==> src/rtl/banco_registro_np.sv <==
// Parametrised register bank: N_LECT registered read ports, one write port and a
// one-address-per-cycle clear sweep. Define BANCO_BYPASS_EN for write-first reads.
module banco_registro_np #(
  parameter int                     BIT_ADDR  = 3,
  parameter int                     BIT_DATO  = 4,
  parameter int                     N_LECT    = 2,
  parameter logic [BIT_DATO-1:0]    CLEAR_VAL = '0
) (
  input  logic                         clk,
  input  logic                         rst,
  input  logic [N_LECT*BIT_ADDR-1:0]   addrR,
  output logic [N_LECT*BIT_DATO-1:0]   datOutR,
  input  logic [BIT_ADDR-1:0]          addrW,
  input  logic [BIT_DATO-1:0]          datW,
  input  logic                         RegWrite,
  input  logic                         clr,
  output logic                         busy,
  output logic                         wr_drop
);

  localparam int DEPTH = 1 << BIT_ADDR;
  localparam logic [BIT_ADDR-1:0] LAST_ADDR = BIT_ADDR'(DEPTH - 1);

  typedef enum logic {IDLE, CLEAR} state_t;

  state_t              stateReg, stateNext;
  logic [BIT_ADDR-1:0] cntReg, cntNext;
  logic                wrDropReg, wrDropNext;
  logic                wrEn;
  logic [BIT_DATO-1:0] mem [DEPTH];
  logic [BIT_DATO-1:0] rdReg [N_LECT];

  always_ff @(posedge clk or posedge rst) begin
    if (rst) begin
      stateReg  <= IDLE;
      cntReg    <= '0;
      wrDropReg <= 1'b0;
    end else begin
      stateReg  <= stateNext;
      cntReg    <= cntNext;
      wrDropReg <= wrDropNext;
    end
  end

  // A write arriving together with clr is still accepted; the sweep starts next cycle.
  always_comb begin
    stateNext  = stateReg;
    cntNext    = cntReg;
    wrDropNext = 1'b0;
    wrEn       = 1'b0;
    case (stateReg)
      IDLE: begin
        wrEn = RegWrite;
        if (clr) begin
          stateNext = CLEAR;
          cntNext   = '0;
        end
      end
      CLEAR: begin
        cntNext    = cntReg + 1'b1;
        wrDropNext = RegWrite;
        if (cntReg == LAST_ADDR) begin
          stateNext = IDLE;
        end
      end
      default: stateNext = IDLE;
    endcase
  end

  assign busy    = (stateReg == CLEAR);
  assign wr_drop = wrDropReg;

  always_ff @(posedge clk or posedge rst) begin
    if (rst) begin
      for (int i = 0; i < DEPTH; i++) begin
        mem[i] <= CLEAR_VAL;
      end
    end else if (stateReg == CLEAR) begin
      mem[cntReg] <= CLEAR_VAL;
    end else if (wrEn) begin
      mem[addrW] <= datW;
    end
  end

  generate
    for (genvar gi = 0; gi < N_LECT; gi++) begin : g_rd
      logic [BIT_ADDR-1:0] rdAddr;
      assign rdAddr = addrR[gi*BIT_ADDR +: BIT_ADDR];

      always_ff @(posedge clk or posedge rst) begin
        if (rst) begin
          rdReg[gi] <= CLEAR_VAL;
        end else begin
`ifdef BANCO_BYPASS_EN
          // Only accepted port writes forward; sweep writes never do.
          if (wrEn && (rdAddr == addrW)) begin
            rdReg[gi] <= datW;
          end else begin
            rdReg[gi] <= mem[rdAddr];
          end
`else
          rdReg[gi] <= mem[rdAddr];
`endif
        end
      end

      assign datOutR[gi*BIT_DATO +: BIT_DATO] = rdReg[gi];
    end
  endgenerate

endmodule

==> config.mk <==
export PLATFORM = ihp-sg13g2
export DESIGN_NAME = banco_registro_np
export DESIGN_NICKNAME = d
export VERILOG_FILES = /design/src/rtl/banco_registro_np.sv
export SDC_FILE = /design/constraint.sdc
export NUM_CORES = 1
export LEC_CHECK = 0
export BUFFER_PORTS_ARGS = -buffer_cell sg13g2_buf_2
export CAP_MARGIN = 20
export CORE_ASPECT_RATIO = 0.6
export CORE_MARGIN = 30
export CORE_UTILIZATION = 55
export CTS_CLUSTER_DIAMETER = 120
export DETAILED_ROUTE_END_ITERATION = 12
export PLACE_DENSITY = 0.86
export RECOVER_POWER = 100
export SLEW_MARGIN = 20
export SYNTH_ARGS = -nofsm -noshare
export SYNTH_HDL_FRONTEND = slang
export SYNTH_SLANG_ARGS = --single-unit
==> constraint.sdc <==
create_clock -name clk -period 1.2 [get_ports clk]
set_input_delay 0.06 -clock clk [delete_from_list [all_inputs] [get_ports clk]]
set_output_delay 0.06 -clock clk [all_outputs]
set_load 0.005 [all_outputs]
; Word level (Yosys, flattened, before mapping)
; Index checks and enable logic that the tools add are counted.
[word_totals]
reg_bits = 45
output_inout_bits = 10
[op_classes]
addsub = 1
order_cmp = 6
n_eq_ne = 2
muxes = 20
bitwise_logic = 7
n_reduce_logical = 3
[op_table]
columns = operator, count
row1 = $mux 32, 2
row2 = $and 32x32->32, 1
row3 = $bwmux 32, 1
row4 = $not 32->32, 1
row5 = $bmux 4 s3, 2
row6 = $demux 4 s3, 2
row7 = $mux 4, 6
row8 = $ge 4x4->1 const B, 4
row9 = $not 3->4, 4
row10 = $lt 4x1->1 const B, 2
row11 = $pmux 3 s2, 1
row12 = $mux 1, 4
row13 = $add 3x1->3 const B, 1
row14 = $eq 3x3->1 const B, 1
row15 = $mux 3, 1
row16 = $logic_and 1x1->1, 2
row17 = $ne 2x2->1 const B, 1
row18 = $pmux 1 s2, 1
row19 = $reduce_bool 2->1, 1
row20 = $not 1->1, 1

; Depth between registers and ports, before layout
; Gate-level depths: netlist (run 1).
[depth]
depth_word = 8
mapped_depth = 4
mapped_depth_nobuf = 3

; Least setup slack after synthesis (run 1)
; Ideal clock, no wire load.
[synth_timing]
kind = register -> register
start = register stateReg, in the netlist busy
end = register mem[0] in the netlist's numbering
setup_ns = 0.122
t_arrival_ns = 0.778
slack_ns = 0.301
stages_incl_launch_ff = 5
n_path_buf = 1
path_cell_list = dfrbpq_1 -> buf_16 -> nand4_1 -> and2_1 -> mux2_1
[synth_between]
elab_chain_len = 2
word_cells_on_any_way = 3
[synth_lines]
columns = element, line
row1 = "start, declared", 26  ; state_t stateReg, stateNext;
row2 = "start signal, assigned", 39  ; stateReg <= stateNext;
row3 = $mux 1, 51  ; case (stateReg)
row4 = $reduce_bool 2->1 (no source line), --
row5 = "end signal, assigned by index", 81  ; mem[addrW] <= datW;
row6 = "end, declared", 30  ; logic [BIT_DATO-1:0] mem [DEPTH];
; Parallel ways exist; a longest one is shown, timed or not.
; A chain may end at the register's enable or synchronous reset.

; Final worst setup path (run 1)
[layout_timing]
start = input RegWrite
end = register mem[1] in the netlist's numbering
[layout_between]
elab_chain_len = 2
[layout_lines]
columns = element, line
row1 = "start, declared", 15  ; input logic RegWrite,
row2 = $mux 1, 51
row3 = $reduce_bool 2->1 (no source line), --
; Every way passes these cells.

==> impl_metrics.py, run 1 <==
metrics = {
    "run_status": {
        "outcome": "completed",
    },
    "detailed_routing": {
        "wl_metal4_um": 86,
        "vias": 1628,
        "drt-pass1-iter-count": 4,
        "wl_per_cell_um": 31.60,
        "routedLengthmetal2_mm": 3.437,
        "routed_wl_mm": 7.996,
        "ant_nets": 0,
        "metal3_length_mm": 4.472,
        "drt_iter0_markers": 94,
        "post-route-drc-count": 0,
        "viasPerCell": 6.435,
    },
    "worst_setup_path": {
        "end_kind": "flip-flop",
        "cp-start-kind": "input pin",
        "cp_slowest_cell": "dlygate4sd3_1",
        "r2r_slack_ns": 0.19,
        "r2r-end": "mem[4]$_DFFE_PP0P_",
        "cpPeakStageDelay_ns": 0.35,
        "reg2reg_from": "cntReg[1]$_DFFE_PP0P_",
        "cp_data_required_time_ns": 1.32,
        "worst-path-buf-inv": 2,
        "path_class": "input pin to flip-flop",
        "arrival_ns": 1.13,
        "cp_top_family": "buffers and inverters",
        "reg2reg_depth": 4,
        "crit_fanout": 5,
        "path_cells": "dlygate4sd3_1 -> buf_1 -> nand3_1 -> nor2_1 -> mux2_1",
    },
    "timing": {
        "min_period_over_period": 0.8394,
        "tightestPinTransition_ns": 0.2753,
        "period_minus_slack_ns": 1.007,
        "drv_slew": 0,
        "max_freq_ghz": 0.9928,
        "rsz0062_at_grt": "no",
        "timing.hold.ws_ns": 0.03196,
        "drv_fanout": 0,
        "clock_skew_ns": 0.005329,
        "tns_ns": 0,
        "hold_violations": 0,
        "setup_viol_count_final": 0,
        "slew_headroom": 0.8902,
    },
    "floorplanning": {
        "io_pins": 27,
        "start_util": 0.5700,
        "dieHeight_um": 130.2,
        "die_w_um": 177.1,
        "nWellTaps": 0,
        "dieArea_um2": 23060,
        "num_rows": 18,
        "coreArea_um2": 7936,
    },
    "cells_and_area": {
        "diodes": 0,
        "drive_gt1_frac": 0.1304,
        "fill_cells": 410,
        "final_cell_mix": "45 x dfrbpq_1, 38 x mux2_1, 33 x inv_1",
        "mostFrequentLayoutCell": "dfrbpq_1",
        "fin_area_um2": 4855,
        "layout.nets": 269,
        "syn2layout_area_growth_pct": 7.340,
        "stdcell_count": 253,
    },
    "synthesis": {
        "synth-seq-area-share": 0.4874,
        "synth-seq-cells": 45,
        "synth_ff_type": "dfrbpq_1",
        "synthCells": 208,
        "yosys.area.top_type_share": 0.4874,
        "synth_area_leaders": "dfrbpq_1 49%, mux2_1 15%, mux4_1 13%, a21oi_1 5.8%, inv_1 3.6%",
        "yosysUniqueCellTypes": 26,
        "avgSynthCellArea_um2": 21.75,
        "synthesis.area_um2": 4523,
        "syn_nets": 225,
        "yosys.area.top_type": "dfrbpq_1",
        "yosysWarnings": 1,
    },
    "power_and_ir_drop": {
        "pwr_density_cell_nw_per_um2": 924.4,
        "finalPower_mw": 4.488,
        "peakVddDrop_mv": 10.22,
        "p_leak_nw": 215.2,
    },
    "placed_design": {
        "dp_cells": 239,
        "io_buffers": 26,
        "hpwlAfterDp_mm": 6.253,
        "gp_congestion": 0.5143,
        "dpl_cell_area_um2": 4727,
    },
    "worst_hold_path": {
        "holdPathStages": 2,
        "min_path_type": "input pin to flip-flop",
        "min_from": "addrR[0]",
        "hold-path-endpoint": "datOutR[3]$_DFF_PP0_",
    },
    "clocking": {
        "cts_buffers": 9,
        "postCtsSetupBuffers": 0,
        "cts_tree": "built",
        "cts.sinks": 45,
        "cts_buffer_depth": 2,
        "cts_root_buffer": "buf_4",
        "htreeDepth": 3,
        "clkTransAtPathRegs_ns": 0.04,
        "clk_latency_ns": 0.24,
    },
    "grt": {
        "grt_pass1_wl_mm": 12.20,
        "grt_max_degree": 9,
        "antenna_found_initial": 0,
        "grt_usage": 0.04779,
        "grt_pass1_vias": 1762,
        "overflow": 0,
    },
    "flow_run": {
        "drv_cap": 0,
    },
}
[synth_stat cells (2+ instances only)]
cell type   n
nor2b_2     3
buf_1       2
nor2_1      2
inv_1      30
buf_2       2
buf_4       3
o21ai_1     6
a21oi_1    29
mux2_1     38
and2_1      7
mux4_1     16
nor3_2      3
nand2_1     5
buf_8       2
dfrbpq_1   45
nor4_2      2
nand2b_1    4
[registers in the layout (all words and copies together) (netlist names)]
| name | cells |
|---|---|
| busy | 1 |
| cntReg | 3 |
| datOutR | 8 |
| mem | 32 |
| wr_drop | 1 |
[how the worst max path moves through the flow]
| stage | cells after the start | startpoint | endpoint |
|---|---|---|---|
| 2_1_floorplan | 1 | rst | busy$_DFF_PP0_ |
| 3_3_place_gp | 3 | busy$_DFF_PP0_ | mem[28]$_DFFE_PP0P_ |
| 3_5_place_dp | 3 | busy$_DFF_PP0_ | mem[28]$_DFFE_PP0P_ |
| 4_1_cts | 3 | busy$_DFF_PP0_ | mem[28]$_DFFE_PP0P_ |
| 5_1_grt | 5 | RegWrite | mem[0]$_DFFE_PP0P_ |
| 6_report | 5 | RegWrite | mem[1]$_DFFE_PP0P_ |
[routing by layer]
metal / global-route usage / share of wire / vias to the layer above
Metal5: 0 / 0 / -
Metal4: 0 / 0.011 / 0
Metal3: 0.09402 / 0.56 / 15
Metal2: 0.09687 / 0.43 / 744
Metal1: - / - / 869
[stage by stage]
stage | utilization | worst slack (ns)
2_1_floorplan | - | 0.1466
3_3_place_gp | 0.5956 | 0.2598
3_5_place_dp | 0.5956 | 0.2303
4_1_cts | 0.6182 | 0.2199
5_1_grt | 0.6118 | 0.1071
6_report | 0.6118 | 0.1927
[where the power goes]
part	total, mW	internal [mW]	switching (mW)
sequential	2.79	2.59	0.206
combinational	1.08	0.540	0.535
clock	0.618	0.283	0.335
[area by class of cell]
type	instances	area, um2	area share
clock buffers	9	130.6	0.02691
clock inverters	3	16.33	0.003363
inverters	30	163.3	0.03363
multi-input cells	123	1983	0.4084
flip-flops and latches	45	2205	0.4540
repair buffers	43	357.4	0.07362
[repair_timing]
| action | CTS | global route |
|---|---|---|
| endpoints found under the hold margin | 2 | 0 |
| hold buffers | 2 | 0 |
| gates resized for setup | 0 | 0 |
[worst reg2reg max path, delay by kind of cell, from the launching register on]
| family | cells | stage delay [ns] |
|---|---|---|
| AO/OA/AOI/OAI | 1 | 0.12 |
| buffers and inverters | 1 | 0.21 |
| flip-flops | 1 | 0.26 |
| multiplexers | 1 | 0.12 |
| AND/OR/NAND/NOR | 1 | 0.18 |
[cells by family after synthesis]
| group | Yosys count | share of synthesized area |
|---|---|---|
| muxes | 54 | 0.2872 |
| and+or+nand+nor | 34 | 0.08183 |
| AOI/OAI and AO/OA | 35 | 0.07020 |
| DFF | 45 | 0.4874 |
| buffers and inverters | 40 | 0.07341 |
No activity file was read; power rests on OpenSTA's default activity.
==> inputs of run 2 (changes only) <==
- ABC_AREA: default -> 1
- CORE_UTILIZATION: 55 -> 54
- PLACE_DENSITY: 0.86 -> 0.87
- clock period: 1.2 -> 0.8 ns (I/O delays scaled with it)
==> run 2 against run 1 <==
  * Synthesized cell count up 87%
  * Core utilization grew 2.5 points
  * The flow now finishes with violations (negative setup slack)
  * Global-route usage is 1.1 points higher
  * Register-to-register slack got worse by 0.24 ns
  * Area after synthesis increased by 8.8%
  * Critical endpoint is now mem[18]$_DFFE_PP0P_
==> impl_metrics.py, run 2 <==
metrics = {
    "detailed_routing": {
        "ant_nets": 0,
        "drt_iter0_markers": 85,
        "vias": 2546,
        "wl_per_cell_um": 22.91,
        "post-route-drc-count": 0,
        "routed_wl_mm": 10.49,
        "viasPerCell": 5.559,
        "drt-pass1-iter-count": 4,
    },
    "placed_design": {
        "hpwlAfterDp_mm": 8.495,
        "dpl_cell_area_um2": 5421,
        "gp_congestion": 0.5306,
        "io_buffers": 26,
        "dpl_worst_slack_ns": -0.08218,
        "dp_cells": 438,
    },
    "synthesis": {
        "synth_area_leaders": "dfrbpq_1 45%, nand2_1 27%, nand3_1 11%, inv_1 4.4%, nor2b_1 2.2%",
        "avgSynthCellArea_um2": 12.68,
        "synthCells": 388,
        "yosysUniqueCellTypes": 18,
        "synthesis.area_um2": 4921,
        "synth-seq-area-share": 0.4480,
        "syn_nets": 405,
        "yosys.area_share.simple": 0.4639,
        "synth_comb_area_leader": "simple AND/OR/NAND/NOR gates",
        "synth_xor_xnor_area_share": 0,
        "synth_compound_area_frac": 0.007736,
        "yosysWarnings": 1,
        "post-synth-top-count-cell": "nand2_1",
        "synth-seq-cells": 45,
        "yosys-top-cells-count": "185 x nand2_1, 57 x nand3_1, 45 x dfrbpq_1",
        "yosys.area.top_type": "dfrbpq_1",
        "muxShareOfSynthArea": 0,
        "synth_ff_type": "dfrbpq_1",
        "yosys.area.top_type_share": 0.4480,
    },
    "run_status": {
        "outcome": "finished, violations left",
        "violations": "negative setup slack",
    },
    "flow_run": {
        "drv_cap": 0,
    },
    "floorplanning": {
        "num_rows": 19,
        "start_util": 0.5576,
        "io_pins": 27,
        "nWellTaps": 0,
        "coreArea_um2": 8825,
        "die_w_um": 183.2,
        "dieHeight_um": 133.9,
        "dieArea_um2": 24540,
    },
    "clocking": {
        "cts_tree": "built",
        "htreeDepth": 3,
        "cts_buffer_depth": 2,
        "clkTransAtPathRegs_ns": 0.05,
        "cts_buffers": 9,
        "cts_root_buffer": "buf_4",
        "clk_latency_ns": 0.23,
        "cts.sinks": 45,
    },
    "cells_and_area": {
        "final_cell_mix": "178 x nand2_1, 57 x nand3_1, 44 x dfrbpq_1",
        "final_util": 0.6367,
        "multi_input_area_um2": 2353,
        "diodes": 0,
        "fin_area_um2": 5619,
        "largest_reg_flops": 32,
        "drive_gt1_frac": 0.1507,
        "final-seq-area_um2": 2206,
        "top_register": "mem",
        "syn2layout_area_growth_pct": 14.20,
        "stdcell_count": 458,
        "layout.nets": 474,
        "mostFrequentLayoutCell": "nand2_1",
        "fill_cells": 492,
    },
    "worst_setup_path": {
        "end_kind": "flip-flop",
        "path_class": "flip-flop to flip-flop",
        "crit_start": "busy$_DFF_PP0_",
        "arrival_ns": 0.95,
        "crit_fanout": 7,
        "cp_data_required_time_ns": 0.91,
        "cp-start-kind": "flip-flop",
        "reg2reg_from": "busy$_DFF_PP0_",
    },
    "power_and_ir_drop": {
        "power.internal_mw": 5.047,
        "combPwrFrac": 0.277,
        "peakVddDrop_mv": 18.49,
        "finalPower_mw": 6.945,
        "p_sw_frac": 0.2733,
        "power_frac_seq": 0.590,
        "switching_power_mw": 1.898,
        "pwr_density_cell_nw_per_um2": 1236,
        "clockPowerShare": 0.133,
        "p_leak_nw": 222.8,
    },
    "timing": {
        "tns_ns": -0.3076,
        "rsz0062_at_grt": "yes",
        "timing.hold.ws_ns": 0.03541,
        "max_freq_ghz": 1.186,
        "setup_viol_count_final": 15,
        "tightestPinTransition_ns": 0.2314,
        "period_minus_slack_ns": 0.8430,
        "min_period_over_period": 1.054,
        "drv_fanout": 0,
        "clock_skew_ns": 0.008099,
        "hold_violations": 0,
        "setup_slack_ns": -0.04305,
        "drv_slew": 0,
        "slew_headroom": 0.9077,
    },
    "grt": {
        "antenna_found_initial": 0,
        "overflow": 0,
        "grt_usage": 0.05884,
        "grt_pass1_vias": 2708,
        "grt_max_degree": 9,
        "grt_pass1_wl_mm": 16.67,
    },
    "worst_hold_path": {
        "min_path_type": "input pin to flip-flop",
        "min_from": "clr",
    },
}
## run 2: cell count changes in the layout (fill, tap and decap cells not counted), sizes merged, moves of 16 or more
| cell | before | now |
|---|---|---|
| a21oi | 29 | 2 |
| buf | 50 | 73 |
| mux2 | 38 | 0 |
| mux4 | 16 | 0 |
| nand2 | 5 | 193 |
| nand3 | 1 | 57 |
| nor2 | 3 | 19 |
## run 2: final cells by class
type / count / area share
flip-flops and latches: 45 / 0.3926
clock inverters: 3 / 0.002906
inverters: 44 / 0.04973
clock buffers: 9 / 0.02325
repair buffers: 67 / 0.1127
multi-input cells: 290 / 0.4188
## run 2: routing by layer
| metal | vias up | wire length, um | global-route usage |
|---|---|---|---|
| Metal3 | 54 | 5321 | 0.1086 |
| Metal4 | 3 | 305 | 0 |
| Metal1 | 1365 | - | - |
| Metal5 | - | 27 | 0 |
| Metal2 | 1124 | 4839 | 0.1286 |
## run 2: logic make-up (layout without fill, tap and decap cells)
logic type | count (synthesis) | after routing
compound gates | 4 | 4
buf+inv | 53 | 123
flops | 45 | 45
simple gates | 286 | 286
## run 2: worst paths after layout
kind                                             to  slack (ns)  cells past startpoint
worst max-delay path            mem[18]$_DFFE_PP0P_       -0.04                      6
worst min register to register  mem[31]$_DFFE_PP0P_        0.30                      2
worst max register to register  mem[18]$_DFFE_PP0P_       -0.04                      6
min in group asynchronous            busy$_DFF_PP0_        0.17                      2
worst min-delay path                 busy$_DFF_PP0_        0.04                      3
max in group asynchronous        mem[4]$_DFFE_PP0P_        0.10                      4
## run 2: worst max-delay path: stages (launching register included)
cell      delay [ns]
dfrbpq_2        0.22
buf_8           0.09
inv_16          0.03
nor2_2          0.13
nand2_2         0.12
nand3_1         0.06
nand2_1         0.06
## run 2: repair_timing
| action | in CTS | in global routing |
|---|---|---|
| setup endpoints to repair | 30 | 34 |
| gates resized for setup | 4 | 8 |
| hold buffers | 3 | 0 |
| cloned | 0 | 0 |
| setup buffers | 4 | 1 |
| endpoints found under the hold margin | 4 | 0 |
| pin swaps | 19 | 5 |
## run 2: power groups by stage
| stage | sequential (mW) | combinational (mW) | clock, mW |
|---|---|---|---|
| 6_report | 4.10 | 1.92 | 0.922 |
| 5_1_grt | 4.13 | 2.12 | 1.02 |
| 4_1_cts | 4.09 | 1.89 | 0.944 |
| 3_5_place_dp | 4.13 | 1.81 | 0 |
| 3_3_place_gp | 4.11 | 1.74 | 0 |
| 2_1_floorplan | 4.05 | 1.19 | 0 |
